### src/rtl/ls_unit.sv
// ls_unit: single-transaction load/store engine between register file and data memory.
// Ports:
//   i_clk, i_rst_n                      clock, async active-low reset
//   i_start, i_isLoad, i_loadType       operation request (sampled in IDLE only)
//   i_baseAddr, i_offset                address operands (indexed adds offset, wraps mod 256)
//   i_storeData, i_destReg              store operand, load write-back register
//   o_busy                              high whenever not IDLE
//   o_memReq/We/Addr/Wdata, i_memAck,
//   i_memRdata                          request/acknowledge memory port
//   o_isLoad, o_addrRw, o_dataIn        one-cycle register-file write-back for loads
//   o_done, o_fault                     completion / timeout-abort pulses
module ls_unit #(
  parameter int TIMEOUT = 15
) (
  input  logic       i_clk,
  input  logic       i_rst_n,
  input  logic       i_start,
  input  logic       i_isLoad,
  input  logic       i_loadType,
  input  logic [7:0] i_baseAddr,
  input  logic [7:0] i_offset,
  input  logic [7:0] i_storeData,
  input  logic [2:0] i_destReg,
  output logic       o_busy,
  output logic       o_memReq,
  output logic       o_memWe,
  output logic [7:0] o_memAddr,
  output logic [7:0] o_memWdata,
  input  logic       i_memAck,
  input  logic [7:0] i_memRdata,
  output logic       o_isLoad,
  output logic [2:0] o_addrRw,
  output logic [7:0] o_dataIn,
  output logic       o_done,
  output logic       o_fault
);
  typedef enum logic [1:0] {IDLE, REQ, WB} state_t;
  state_t state_q, state_d;
  logic [7:0] cnt_q, cnt_d, rdata_q, rdata_d, mem_addr_q, mem_addr_d, mem_wdata_q, mem_wdata_d;
  logic [7:0] data_in_q, data_in_d;
  logic [2:0] dest_q, dest_d, addr_rw_q, addr_rw_d;
  logic busy_q, busy_d, mem_req_q, mem_req_d, mem_we_q, mem_we_d;
  logic is_load_q, is_load_d, done_q, done_d, fault_q, fault_d;
  always_comb begin
    state_d = state_q;
    cnt_d = cnt_q;
    rdata_d = rdata_q;
    dest_d = dest_q;
    mem_req_d = mem_req_q;
    mem_we_d = mem_we_q;
    mem_addr_d = mem_addr_q;
    mem_wdata_d = mem_wdata_q;
    addr_rw_d = addr_rw_q;
    data_in_d = data_in_q;
    is_load_d = 1'b0;
    done_d = 1'b0;
    fault_d = 1'b0;
    case (state_q)
      IDLE: if (i_start) begin
        state_d = REQ;
        cnt_d = 8'd0;
        mem_req_d = 1'b1;
        mem_we_d = ~i_isLoad;
        mem_addr_d = i_loadType ? i_baseAddr + i_offset : i_baseAddr;
        mem_wdata_d = i_storeData;
        dest_d = i_destReg;
      end
      REQ: if (i_memAck) begin
        // ack beats a timeout landing in the same cycle
        mem_req_d = 1'b0;
        state_d = mem_we_q ? IDLE : WB;
        done_d = mem_we_q;
        rdata_d = mem_we_q ? rdata_q : i_memRdata;
      end else if (cnt_q == 8'(TIMEOUT - 1)) begin
        mem_req_d = 1'b0;
        fault_d = 1'b1;
        state_d = IDLE;
      end else begin
        cnt_d = cnt_q + 8'd1;
      end
      WB: begin
        // write-back strobe is registered on leaving WB so it coincides with the
        // cycle the unit is idle again and can accept the next start
        state_d = IDLE;
        is_load_d = 1'b1;
        addr_rw_d = dest_q;
        data_in_d = rdata_q;
        done_d = 1'b1;
      end
      default: state_d = IDLE;
    endcase
    busy_d = state_d != IDLE;
  end
  always_ff @(posedge i_clk or negedge i_rst_n) begin
    if (!i_rst_n) begin
      state_q <= IDLE;
      cnt_q <= 8'd0;
      rdata_q <= 8'd0;
      dest_q <= 3'd0;
      busy_q <= 1'b0;
      mem_req_q <= 1'b0;
      mem_we_q <= 1'b0;
      mem_addr_q <= 8'd0;
      mem_wdata_q <= 8'd0;
      is_load_q <= 1'b0;
      addr_rw_q <= 3'd0;
      data_in_q <= 8'd0;
      done_q <= 1'b0;
      fault_q <= 1'b0;
    end else begin
      state_q <= state_d;
      cnt_q <= cnt_d;
      rdata_q <= rdata_d;
      dest_q <= dest_d;
      busy_q <= busy_d;
      mem_req_q <= mem_req_d;
      mem_we_q <= mem_we_d;
      mem_addr_q <= mem_addr_d;
      mem_wdata_q <= mem_wdata_d;
      is_load_q <= is_load_d;
      addr_rw_q <= addr_rw_d;
      data_in_q <= data_in_d;
      done_q <= done_d;
      fault_q <= fault_d;
    end
  end
  assign o_busy = busy_q;
  assign o_memReq = mem_req_q;
  assign o_memWe = mem_we_q;
  assign o_memAddr = mem_addr_q;
  assign o_memWdata = mem_wdata_q;
  assign o_isLoad = is_load_q;
  assign o_addrRw = addr_rw_q;
  assign o_dataIn = data_in_q;
  assign o_done = done_q;
  assign o_fault = fault_q;
endmodule

### config.mk
export PLATFORM = ihp-sg13g2
export DESIGN_NAME = ls_unit
export DESIGN_NICKNAME = d
export VERILOG_FILES = /design/src/rtl/ls_unit.sv
export SDC_FILE = /design/constraint.sdc
export NUM_CORES = 1
export LEC_CHECK = 0
export ABC_AREA = 1
export BUFFER_PORTS_ARGS = -buffer_cell sg13g2_buf_2
export CAP_MARGIN = 40
export CORE_UTILIZATION = 53
export CTS_BUF_LIST = sg13g2_buf_4
export CTS_CLUSTER_SIZE = 8
export DETAILED_ROUTE_END_ITERATION = 12
export PLACE_DENSITY_LB_ADDON = 0.05
export SLEW_MARGIN = 20
export SYNTH_ARGS = -nofsm -noshare
export SYNTH_HDL_FRONTEND = slang
export SYNTH_SLANG_ARGS = --single-unit
export TNS_END_PERCENT = 1
### constraint.sdc
create_clock -name i_clk -period 1.8 [get_ports i_clk]
set_clock_uncertainty 0.05 [all_clocks]
set_input_delay 0.09 -clock i_clk [delete_from_list [all_inputs] [get_ports i_clk]]
set_output_delay 0.09 -clock i_clk [all_outputs]
set_load 0.03 [all_outputs]
==> results of run 1 <==
-- layer usage --
metal   vias up  share of wire
Metal5        -              0
Metal4        0          0.021
Metal3       23           0.41
Metal2      847           0.56
Metal1     1074              -
-- critical path, delay by kind of cell (launching register included) --
kind | cells | cell delay (ns)
simple gates | 11 | 0.97
buf+inv | 2 | 0.08
flops | 1 | 0.23
-- state kept, by name, indices dropped and copies added (netlist names) --
name and count:
cnt_q 8, dest_q 3, o_addrRw 3, o_busy 1, o_dataIn 8, o_done 1
o_fault 1, o_isLoad 1, o_memAddr 8, o_memReq 1, o_memWdata 8, o_memWe 1
rdata_q 8, state_q 2
-- stage by stage --
step	hold slack [ns]	setup WS, ns	instance area [um2]
after floorplan	0.101	0.497	4350
after global placement	0.182	0.436	5100
after detailed placement	0.184	0.339	5100
after CTS	0.00239	0.327	5580
after global routing	0.0111	0.157	5600
final	0.0318	0.337	5600
-- repair_timing --
item                                   in CTS  in global routing
hold buffers                               21                  1
setup buffers                               0                  0
endpoints found under the hold margin      22                  1
-- kinds of logic after synthesis --
group | Yosys count | share of synthesized area
AOI/OAI and AO/OA | 47 | 0.0996
and+or+nand+nor | 85 | 0.165
DFF | 54 | 0.608
xor gates and xnor gates | 9 | 0.0300
muxes | 10 | 0.0417
buffers and inverters | 40 | 0.0559
-- cell type report --
cell class                 count  area [um2]  area share
sequential                    54        2650       0.472
multi-input combinational    151        1460       0.261
timing repair buffer         115        1170       0.208
inverter                      32         185      0.0330
clock buffer                   9         131      0.0233
clock inverter                 2        10.9     0.00194
-- worst max path at each step --
stage,to,slack [ns],cells past startpoint
after floorplan,cnt_q[7],0.50,13
after global placement,o_memAddr[7],0.44,17
after CTS,cnt_q[7],0.33,13
after detailed placement,cnt_q[7],0.34,13
final,cnt_q[7],0.34,13
after global routing,cnt_q[7],0.16,13
-- power by group through the flow --
stage / combinational (uW) / clock, uW / sequential, uW
after floorplan: 436 / 0 / 2760
after global placement: 1150 / 0 / 2460
after detailed placement: 1170 / 0 / 2460
after CTS: 1200 / 450 / 2440
after global routing: 1300 / 485 / 2480
final: 1190 / 429 / 2440
-- synthesized netlist by cell type, drive strengths merged, types with 2 or more instances --
cell type	number
a21oi	24
a22oi	4
and2	2
buf	8
dfrbpq	54
inv	32
mux2	10
nand2	35
nand3	5
nor2	28
nor3	8
nor4	3
o21ai	19
xnor2	3
xor2	6
==> Implementation_results.wiki, run 1 <==
{| class="wikitable"
! Metric !! Value
|-
| Number of hold violations in the final report || 0
|-
| Total of warnings raised by yosys || 1
|-
| Metal3 track demand over resource in global routing || 0.103
|-
| Die Area || 0.0158 mm2
|-
| Setup-violating endpoint count in the final report || 0
|-
| Detailed-routed wire length on Metal3 || 3.27 mm
|-
| Largest net degree at the start of global routing || 9
|-
| Launch instance of the worst min-delay path || i_start
|-
| Max cap viols || 0
|-
| Root cell of the clock tree || sg13g2_buf_4
|-
| R2R setup slack || ~0.34 ns
|-
| H-tree lvl count || 3
|-
| TritonCTS clock tree || done
|-
| Maximum number of buffers from clock root to sink || 2
|-
| Area share of the largest cell type after synthesis || 0.608
|-
| Path type of the worst setup path || reg2reg
|-
| Fillers || 365
|-
| Number of cells after detailed placement || 330
|-
| Total CTS buffers || 9
|-
| Min-Delay Endpoint || state_q[0]
|-
| Boundary Pins || 74
|-
| Largest area contributor in the netlist || sg13g2_dfrbpq_1
|-
| Share of final-layout standard cells stronger than drive strength 1 || 0.270
|-
| Remaining routing DRC violations || 0
|-
| Leakage power total || between 0.15 and 0.2 uW
|-
| RD Place Congestion || 0.503
|-
| Metal4 WL post-DR || roughly 160 um
|-
| Number of antenna violations at the first check in global routing || 0
|-
| Metal4 Resource Use GR || 0.00181
|-
| Detailed-routing iteration count for the pre-antenna-repair pass || 4
|-
| Starting DRC count in detailed routing || ~70
|-
| Launch instance of the worst register-to-register path || state_q[0]
|-
| Yosys reg bits || 54
|-
| Detailed-route wire length per cell || 21.7 um
|-
| Cells after Synth || around 250
|-
| Unrepaired setup endpoints after global routing || no
|-
| Sort of element at the start of the critical path || flop
|-
| Vias in the first global route || roughly 2000
|-
| Final worst path period share || 0.813
|-
| TritonCTS Sinks || 54
|-
| Wire length of the first global-routing pass || 12.4 mm
|-
| Synth Area per Inst || approximately 18 um2
|-
| Hold path depth || 3
|-
| Leading cell types by total area after synthesis || sg13g2_dfrbpq_1 (61%), sg13g2_a21oi_1 (5.0%), sg13g2_nand2_1 (4.8%)
|-
| Sw Ratio || 0.273
|-
| Clock transition at the registers of the reported paths || roughly 0.050 ns
|-
| Setup TNS || 0 ns
|-
| Global routing usage summed across all routing layers || 0.0706
|-
| Initial core utilization || 0.555
|-
| Number of nets in the layout || around 400
|-
| Class of the worst hold path || in2reg
|-
| Post-route insts no fill || 363
|-
| Main flop type after synthesis || sg13g2_dfrbpq_1
|-
| Max-slew violation total from the final report || 0
|-
| Well-tap cell count || 0
|-
| Switching Power || about 1100 uW
|-
| Type of destination of the critical path || flop
|-
| HPWL after detailed placement || 6.09 mm
|-
| DIE WIDTH || 126 um
|-
| Share of synthesized area occupied by flip-flops and latches || 0.608
|-
| Area added between synthesis and finish || 28.7%
|-
| Worst relative slew slack || 0.870
|-
| Worst-path maximum fanout || 4
|-
| Critical Path, Cell by Cell || inv_4 > nor2_2 > nand3b_1 > nand2_2 > inv_2 > nor2_2 > nand2_2 > nor3_2 > and2_2 > nand2_2 > nor2_2 > nor2_1 > nor3_2
|-
| Routed wire length || between 7 and 8 mm
|-
| Most Used Layer, Global Route || Metal2
|-
| Post-layout minimum cycle time || ~1.5 ns
|-
| Status || finished, final reports clean
|-
| Routing usage on Metal2 || 0.189
|-
| Metal2 layer wirelength in the final routing || approximately 4.5 mm
|-
| Clk network pwr share || 0.106
|-
| Fraction of the core area covered by cells at the end of the flow || 0.714
|-
| P_int || around 2900 uW
|-
| Worst skew pair latency || ~0.23 ns
|-
| Number of gates resized after CTS || 0
|-
| Final Power || a little over 4000 uW
|-
| Depth of the most critical reg-to-reg path || 13
|-
| Largest incremental delay on the critical path || approximately 0.23 ns
|-
| Power per standard cell area || 724 mW/mm2
|-
| Sequential Power Share || 0.602
|-
| Remaining global-route overflow || 0
|-
| Number of unique standard cell types used by synthesis || 25
|-
| Combinational share of power || 0.293
|-
| Count of input and output buffers || 73
|-
| Worst VDD drop || 0.00600 V
|-
| Die span in y || about 130 um
|-
| Placeable Area || 0.00785 mm2
|-
| Transition at the pin with the smallest max-transition slack || ~0.33 ns
|-
| Most common cell after layout, fill and taps aside || sg13g2_buf_2
|-
| Reg-to-reg endpoint || cnt_q[7]
|-
| Most frequent cells in the layout || sg13g2_buf_2 (73), sg13g2_dfrbpq_1 (54), sg13g2_inv_1 (30), sg13g2_nand2_1 (29), sg13g2_nor2_1 (25)
|-
| Arrival time reported for the critical path endpoint || 1.52 ns
|-
| Vias per cell || 5.36
|-
| Total via count after detailed routing || 1944
|-
| Number of nets produced by synthesis || 286
|-
| Worst endpoint required time || about 1.9 ns
|-
| Number of max-fanout violations in the final report || 0
|-
| Synth Cell Area || 0.00435 mm2
|-
| Number of antenna diodes || 0
|-
| F_max || slightly below 0.7 GHz
|-
| Antenna viol nets, final || 0
|-
| Slowest cell on the critical path || sg13g2_dfrbpq_1
|-
| Launch point of the critical path || state_q[0]
|-
| Rows || 23
|}
Power figures use the tool's default switching activity.
==> run 2: changes to the inputs <==
--- a/config.mk
+++ b/config.mk
@@ -5,10 +5,10 @@
 export SDC_FILE = /design/constraint.sdc
 export NUM_CORES = 1
 export LEC_CHECK = 0
-export ABC_AREA = 1
+export ABC_AREA = 0
 export BUFFER_PORTS_ARGS = -buffer_cell sg13g2_buf_2
 export CAP_MARGIN = 40
-export CORE_UTILIZATION = 53
+export CORE_UTILIZATION = 54
 export CTS_BUF_LIST = sg13g2_buf_4
 export CTS_CLUSTER_SIZE = 8
 export DETAILED_ROUTE_END_ITERATION = 12
==> constraint.sdc (replaced) <==
create_clock -name i_clk -period 1.4 [get_ports i_clk]
set_clock_uncertainty 0.05 [all_clocks]
set_input_delay 0.07 -clock i_clk [delete_from_list [all_inputs] [get_ports i_clk]]
set_output_delay 0.07 -clock i_clk [all_outputs]
set_load 0.03 [all_outputs]
==> run 2 against run 1 <==
  * Core utilization is 2.0 points higher
  * Count of clock-buffer cells in the layout is the same
  * Die area up 1.9%
  * Power up 26%
  * Sequential share of layout area decreased by 1.8 points
  * Register-to-register slack worse by 0.22 ns
  * Wire length increased by 4.5%
  * Maximum frequency grew 14%
  * Cell area grew 4.0%
  * Worst hold slack improved by 0.0041 ns
  * Critical endpoint is now cnt_q[6]
==> Implementation_results.wiki, run 2 <==
{| class="wikitable"
! Metric !! Value
|-
| Area share of the largest cell type after synthesis || 0.581
|-
| Yosys reg bits || between 50 and 60
|-
| Compound-cell area share of the yosys netlist || 0.0402
|-
| Transition at the pin with the smallest max-transition slack || approximately 0.23 ns
|-
| Post-synthesis xor/xnor area fraction || 0.0542
|-
| Vias in the first global route || 2076
|-
| Remaining routing DRC violations || 0
|-
| Slowest cell on the critical path || sg13g2_dfrbpq_1
|-
| Number of antenna diodes || 0
|-
| Root cell of the clock tree || sg13g2_buf_4
|-
| Area added between synthesis and finish || 27.9%
|-
| Worst skew pair latency || around 0.23 ns
|-
| Number of cells after detailed placement || ~300
|-
| Metal4 WL post-DR || 168 um
|-
| RD Place Congestion || about 0.55
|-
| Detailed-route wire length per cell || roughly 24 um
|-
| Class of the worst hold path || in2async
|-
| Detailed-routed wire length on Metal3 || approximately 3.6 mm
|-
| R2R setup slack || between 0.1 and 0.15 ns
|-
| Number of unique standard cell types used by synthesis || 29
|-
| DIE WIDTH || around 130 um
|-
| Initial core utilization || 0.574
|-
| Most frequent cells in the layout || sg13g2_buf_2 (78), sg13g2_dfrbpq_1 (54), sg13g2_mux2_1 (35), sg13g2_nor2_1 (22), sg13g2_dlygate4sd3_1 (21)
|-
| Max-slew violation total from the final report || 0
|-
| Power per standard cell area || between 800 and 900 mW/mm2
|-
| Worst hold slack || about 0.036 ns
|-
| Global routing usage summed across all routing layers || 0.0722
|-
| Die span in y || ~130 um
|-
| Detailed-routing iteration count for the pre-antenna-repair pass || 4
|-
| Number of hold violations in the final report || 0
|-
| TritonCTS Sinks || 54
|-
| Wire length of the first global-routing pass || 12.9 mm
|-
| Number of max-fanout violations in the final report || 0
|-
| Most frequent cell after synthesis || sg13g2_dfrbpq_1
|-
| Status || finished, final reports clean
|-
| Synth Area per Inst || ~21 um2
|-
| Hold-fix buffers at CTS || 21
|-
| Vias per cell || around 5.6
|-
| Worst relative slew slack || 0.910
|-
| H-tree lvl count || 3
|-
| Max cap viols || 0
|-
| Number of nets produced by synthesis || around 260
|-
| Remaining global-route overflow || 0
|-
| Setup-violating endpoint count in the final report || 0
|-
| Post-layout minimum cycle time || approximately 1.3 ns
|-
| Starting DRC count in detailed routing || 67
|-
| Main flop type after synthesis || sg13g2_dfrbpq_1
|-
| Largest net degree at the start of global routing || 9
|-
| Antenna viol nets, final || 0
|-
| Maximum number of buffers from clock root to sink || 2
|-
| Boundary Pins || 74
|-
| Unrepaired setup endpoints after global routing || no
|-
| Path type of the worst setup path || reg2reg
|-
| Worst endpoint required time || 1.46 ns
|-
| Total of warnings raised by yosys || 1
|-
| Routed wire length || 8.24 mm
|-
| Clock transition at the registers of the reported paths || 0.05 ns
|-
| Critical Path, Cell by Cell || nor2b_2 > nor2b_2 > a21oi_2 > inv_4 > nand4_1 > or3_1 > a21oi_1
|-
| Arrival time reported for the critical path endpoint || about 1.3 ns
|-
| Number of antenna violations at the first check in global routing || 0
|-
| F_max || between 0.7 and 0.8 GHz
|-
| Total CTS buffers || 9
|-
| Worst-path maximum fanout || 5
|-
| Share of final-layout standard cells stronger than drive strength 1 || 0.273
|-
| Final Power || about 5100 uW
|-
| Type of destination of the critical path || flop
|-
| Number of setup buffers added after CTS || 0
|-
| Number of nets in the layout || 382
|-
| Largest incremental delay on the critical path || ~0.22 ns
|-
| Share of synthesized area occupied by flip-flops and latches || 0.581
|-
| Simple-gate portion of the synthesized area || 0.161
|-
| Post-route insts no fill || about 340
|-
| Placeable Area || 0.00793 mm2
|-
| Cells after Synth || between 200 and 250
|-
| Worst VDD drop || between 0.004 and 0.005 V
|-
| Most common cell after layout, fill and taps aside || sg13g2_buf_2
|-
| Leading cell types by total area after synthesis || sg13g2_dfrbpq_1 (58%), sg13g2_mux2_1 (14%), sg13g2_nor2_1 (3.5%)
|-
| Rows || 23
|-
| Share of cell area taken by muxes after synthesis || 0.140
|-
| Synth Cell Area || 0.00455 mm2
|-
| TritonCTS clock tree || done
|-
| Setup TNS || 0 ns
|-
| HPWL after detailed placement || between 6 and 7 mm
|-
| Critical path's most frequent cell || sg13g2_nor2b_2
|-
| Final worst path period share || 0.915
|-
| Die Area || approximately 0.016 mm2
|-
| Well-tap cell count || 0
|-
| Sort of element at the start of the critical path || flop
|-
| Metal2 layer wirelength in the final routing || between 4 and 5 mm
|-
| Post-synth top cells || sg13g2_dfrbpq_1 (54), sg13g2_mux2_1 (35), sg13g2_nor2_1 (22)
|-
| Largest area contributor in the netlist || sg13g2_dfrbpq_1
|-
| Total via count after detailed routing || 1907
|-
| Leakage power total || 0.175 uW
|-
| Number of gates resized after CTS || 0
|-
| Dominant combinational cell family by area after synthesis || simple AND/OR/NAND/NOR gates
|-
| Count of input and output buffers || 73
|}
==> run 2: report_power, final <==
part,switching (uW),total [uW],internal [uW]
Sequential,203,3100,2900
Combinational,780,1450,672
Clock,312,553,241
==> run 2: logic make-up after synthesis <==
group	after synthesis
xor+xnor	17
simple gates	81
mux	35
buf+inv	16
flops	54
compound gates	19
==> run 2: per-layer routing <==
| layer | up-vias | GRT usage | share of wire |
|---|---|---|---|
| Metal1 | 1043 | - | - |
| Metal2 | 837 | 0.178 | 0.54 |
| Metal3 | 27 | 0.114 | 0.44 |
| Metal4 | 0 | 0.00475 | 0.020 |
| Metal5 | - | 0 | 0 |
==> run 2: cell type report <==
class | count | area (um2)
clock inverters | 2 | 10.9
inverters | 9 | 54.4
repair buffers | 115 | 1180
flip-flops and latches | 54 | 2650
clock buffers | 9 | 131
multi-input cells | 152 | 1800
fillers | 340 | 2110
==> run 2: stage by stage <==
step / setup WS [ns] / util / cell area (um2)
final: 0.118 / 0.734 / 5820
after global routing: 0.00344 / 0.734 / 5820
after CTS: 0.112 / 0.734 / 5820
after detailed placement: 0.135 / 0.673 / 5340
after global placement: 0.197 / 0.673 / 5340
after floorplan: 0.260 / - / 4550
==> run 2: critical path: cells and delay by family, from the launching register on <==
| family | cells | cell delay [ns] |
|---|---|---|
| compound gates | 2 | 0.20 |
| buf+inv | 1 | 0.05 |
| flops | 1 | 0.22 |
| simple gates | 4 | 0.65 |
==> run 2: path summary, 6_finish.rpt <==
kind                       cells after the start           from            to
setup / recovery                               7     state_q[0]      cnt_q[6]
hold / removal                                 1        i_rst_n  o_memAddr[4]
setup reg to reg                               7     state_q[0]      cnt_q[6]
hold reg to reg                                2   o_memAddr[0]  o_memAddr[0]
max in group asynchronous                      3        i_rst_n    rdata_q[3]
min in group i_clk                             3  i_baseAddr[5]  o_memAddr[5]
==> run 3: changes to the inputs <==
--- a/config.mk
+++ b/config.mk
@@ -13,6 +13,7 @@
 export CTS_CLUSTER_SIZE = 8
 export DETAILED_ROUTE_END_ITERATION = 12
 export PLACE_DENSITY_LB_ADDON = 0.05
+export SETUP_SLACK_MARGIN = 0.3
 export SLEW_MARGIN = 20
 export SYNTH_ARGS = -nofsm -noshare
 export SYNTH_HDL_FRONTEND = slang
==> run 3 against run 2 <==
  * Register-to-register slack improved by 0.14 ns
  * Power rose by 0.41%
  * Non-clock buffer count rose by 9
  * Combinational power barely moved
  * First-iteration DRC count rose by 4.5%
  * Cell area rose by 1.3%
  * Critical path type unchanged
  * Largest power group unchanged
  * Highest routed layer unchanged
==> Implementation_results.wiki, run 3 (same netlist as run 2, synthesis figures left out) <==
{| class="wikitable"
! Metric !! Value
|-
| Most frequent cells in the layout || sg13g2_buf_2 (78), sg13g2_dfrbpq_1 (51), sg13g2_mux2_1 (35), sg13g2_buf_1 (24)
|-
| Initial core utilization || 0.574
|-
| Well-tap cell count || 0
|-
| Largest net degree at the start of global routing || 9
|-
| Number of max-fanout violations in the final report || 0
|-
| Setup TNS || 0 ns
|-
| Vias in the first global route || ~2100
|-
| Boundary Pins || 74
|-
| H-tree lvl count || 3
|-
| Arrival time reported for the critical path endpoint || approximately 1.2 ns
|-
| Max-slew violation total from the final report || 0
|-
| Die Area || roughly 0.016 mm2
|-
| Clock transition at the registers of the reported paths || around 0.05 ns
|-
| Final worst path period share || 0.818
|-
| Worst slack, placed || ~0.18 ns
|-
| Final standard cell area without fillers || 0.00590 mm2
|-
| Most common cell after layout, fill and taps aside || sg13g2_buf_2
|-
| Fillers || ~350
|-
| F_max || around 0.87 GHz
|-
| RD Place Congestion || ~0.54
|-
| Detailed-route wire length per cell || about 24 um
|-
| Worst skew pair latency || ~0.23 ns
|-
| Leakage power total || approximately 0.17 uW
|-
| Type of destination of the critical path || flop
|-
| Maximum number of buffers from clock root to sink || 2
|-
| Class of the worst hold path || in2async
|-
| Cell area reported after detailed placement || 0.00533 mm2
|-
| Number of antenna violations at the first check in global routing || 0
|-
| Largest incremental delay on the critical path || 0.21 ns
|-
| Remaining global-route overflow || 0
|-
| Unrepaired setup endpoints after global routing || yes
|-
| Number of antenna diodes || 0
|-
| Transition at the pin with the smallest max-transition slack || approximately 0.23 ns
|-
| TritonCTS clock tree || done
|-
| Post-route insts no fill || 350
|-
| Metal4 WL post-DR || 39 um
|-
| Global routing usage summed across all routing layers || 0.0724
|-
| Worst-path maximum fanout || 4
|-
| Number of cells after detailed placement || 310
|-
| TritonCTS Sinks || 54
|-
| Starting DRC count in detailed routing || 70
|-
| Rows || 23
|-
| Count of input and output buffers || 73
|-
| Worst path bufs/invs || 1
|-
| Sequential standard cell area || between 0.002 and 0.003 mm2
|-
| Total area of multi-input combinational cells || 0.00181 mm2
|-
| DIE WIDTH || roughly 130 um
|-
| Post-layout minimum cycle time || roughly 1.1 ns
|-
| Detailed-routed wire length on Metal3 || about 3.7 mm
|-
| Routed wire length || roughly 8.3 mm
|-
| Path type of the worst setup path || reg2reg
|-
| Number of hold violations in the final report || 0
|-
| Critical Path, Cell by Cell || and2_1 > nand4_1 > a21oi_2 > buf_1 > nor4_2 > xnor2_1 > nor2_1
|-
| Area added between synthesis and finish || 29.5%
|-
| Detailed-routing iteration count for the pre-antenna-repair pass || 4
|-
| Status || finished, final reports clean
|-
| Share of final-layout standard cells stronger than drive strength 1 || 0.274
|-
| Worst relative slew slack || 0.908
|-
| Total CTS buffers || 9
|-
| Setup-violating endpoint count in the final report || 0
|-
| Worst hold slack || approximately 0.023 ns
|-
| Remaining routing DRC violations || 0
|-
| R2R setup slack || 0.26 ns
|-
| Cell family contributing the most delay on the critical path || simple AND/OR/NAND/NOR gates
|-
| Die span in y || 127 um
|-
| HPWL after detailed placement || slightly above 6 mm
|-
| Worst VDD drop || around 0.0055 V
|-
| Sort of element at the start of the critical path || flop
|-
| Metal2 layer wirelength in the final routing || approximately 4.6 mm
|-
| Launch instance of the worst register-to-register path || cnt_q[2]
|-
| Worst endpoint required time || 1.45 ns
|-
| Power per standard cell area || about 870 mW/mm2
|-
| Max cap viols || 0
|-
| Placeable Area || 0.00793 mm2
|-
| Number of nets in the layout || 391
|-
| Slowest cell on the critical path || sg13g2_dfrbpq_2
|-
| Root cell of the clock tree || sg13g2_buf_4
|-
| Antenna viol nets, final || 0
|-
| Wire length of the first global-routing pass || roughly 13 mm
|-
| Reg-to-reg endpoint || cnt_q[7]
|-
| Total via count after detailed routing || between 1500 and 2000
|-
| Final worst-path setup slack || 0.255 ns
|-
| Vias per cell || 5.55
|-
| Depth of the most critical reg-to-reg path || 7
|}
-- run 3: metal layers --
layer | global-route usage | part of all wire
Metal5 | 0 | 0
Metal2 | 0.182 | 0.55
Metal4 | 0 | 0.0047
Metal3 | 0.116 | 0.44
-- run 3: worst max path at each step --
stage	from	endpoint	slack, ns	cells past startpoint
6_report	cnt_q[2]	cnt_q[7]	0.26	7
3_3_place_gp	state_q[0]	cnt_q[6]	0.21	7
3_5_place_dp	state_q[0]	cnt_q[6]	0.18	7
5_1_grt	cnt_q[3]	cnt_q[3]	0.16	8
4_1_cts	state_q[0]	cnt_q[5]	0.26	8
2_1_floorplan	state_q[0]	cnt_q[6]	0.28	7
-- run 3: stage by stage --
stage | power (uW) | util
after detailed placement | 4550 | 0.672
after floorplan | 4000 | -
after global placement | 4520 | 0.672
after global routing | 5370 | 0.744
after CTS | 5150 | 0.740
final | 5130 | 0.744
-- run 3: power breakdown --
| group | internal [uW] | switching (uW) | total (uW) |
|---|---|---|---|
| Clock | 242 | 312 | 554 |
| Sequential | 2900 | 203 | 3110 |
| Combinational | 682 | 785 | 1470 |
| Total | 3830 | 1300 | 5130 |
-- run 3: layout make-up --
cell class,instances,area share
Clock buffer,9,0.0222
Timing Repair Buffer,124,0.210
Inverter,9,0.00923
Clock inverter,2,0.00185
Sequential cell,54,0.450
Multi-Input combinational cell,152,0.307
-- run 3: worst register-to-register path, stage delays in order (launching register included) --
cell and delay [ns]:
sg13g2_dfrbpq_2 0.21, sg13g2_and2_1 0.11, sg13g2_nand4_1 0.16, sg13g2_a21oi_2 0.16
sg13g2_buf_1 0.12, sg13g2_nor4_2 0.05, sg13g2_xnor2_1 0.09, sg13g2_nor2_1 0.07
-- run 3: repair_timing --
item,CTS,global route
setup buffers,5,2
setup endpoints to repair,17,29
pin swaps,3,2
hold buffers,22,0
resized for setup,1,5
endpoints found under the hold margin,21,0
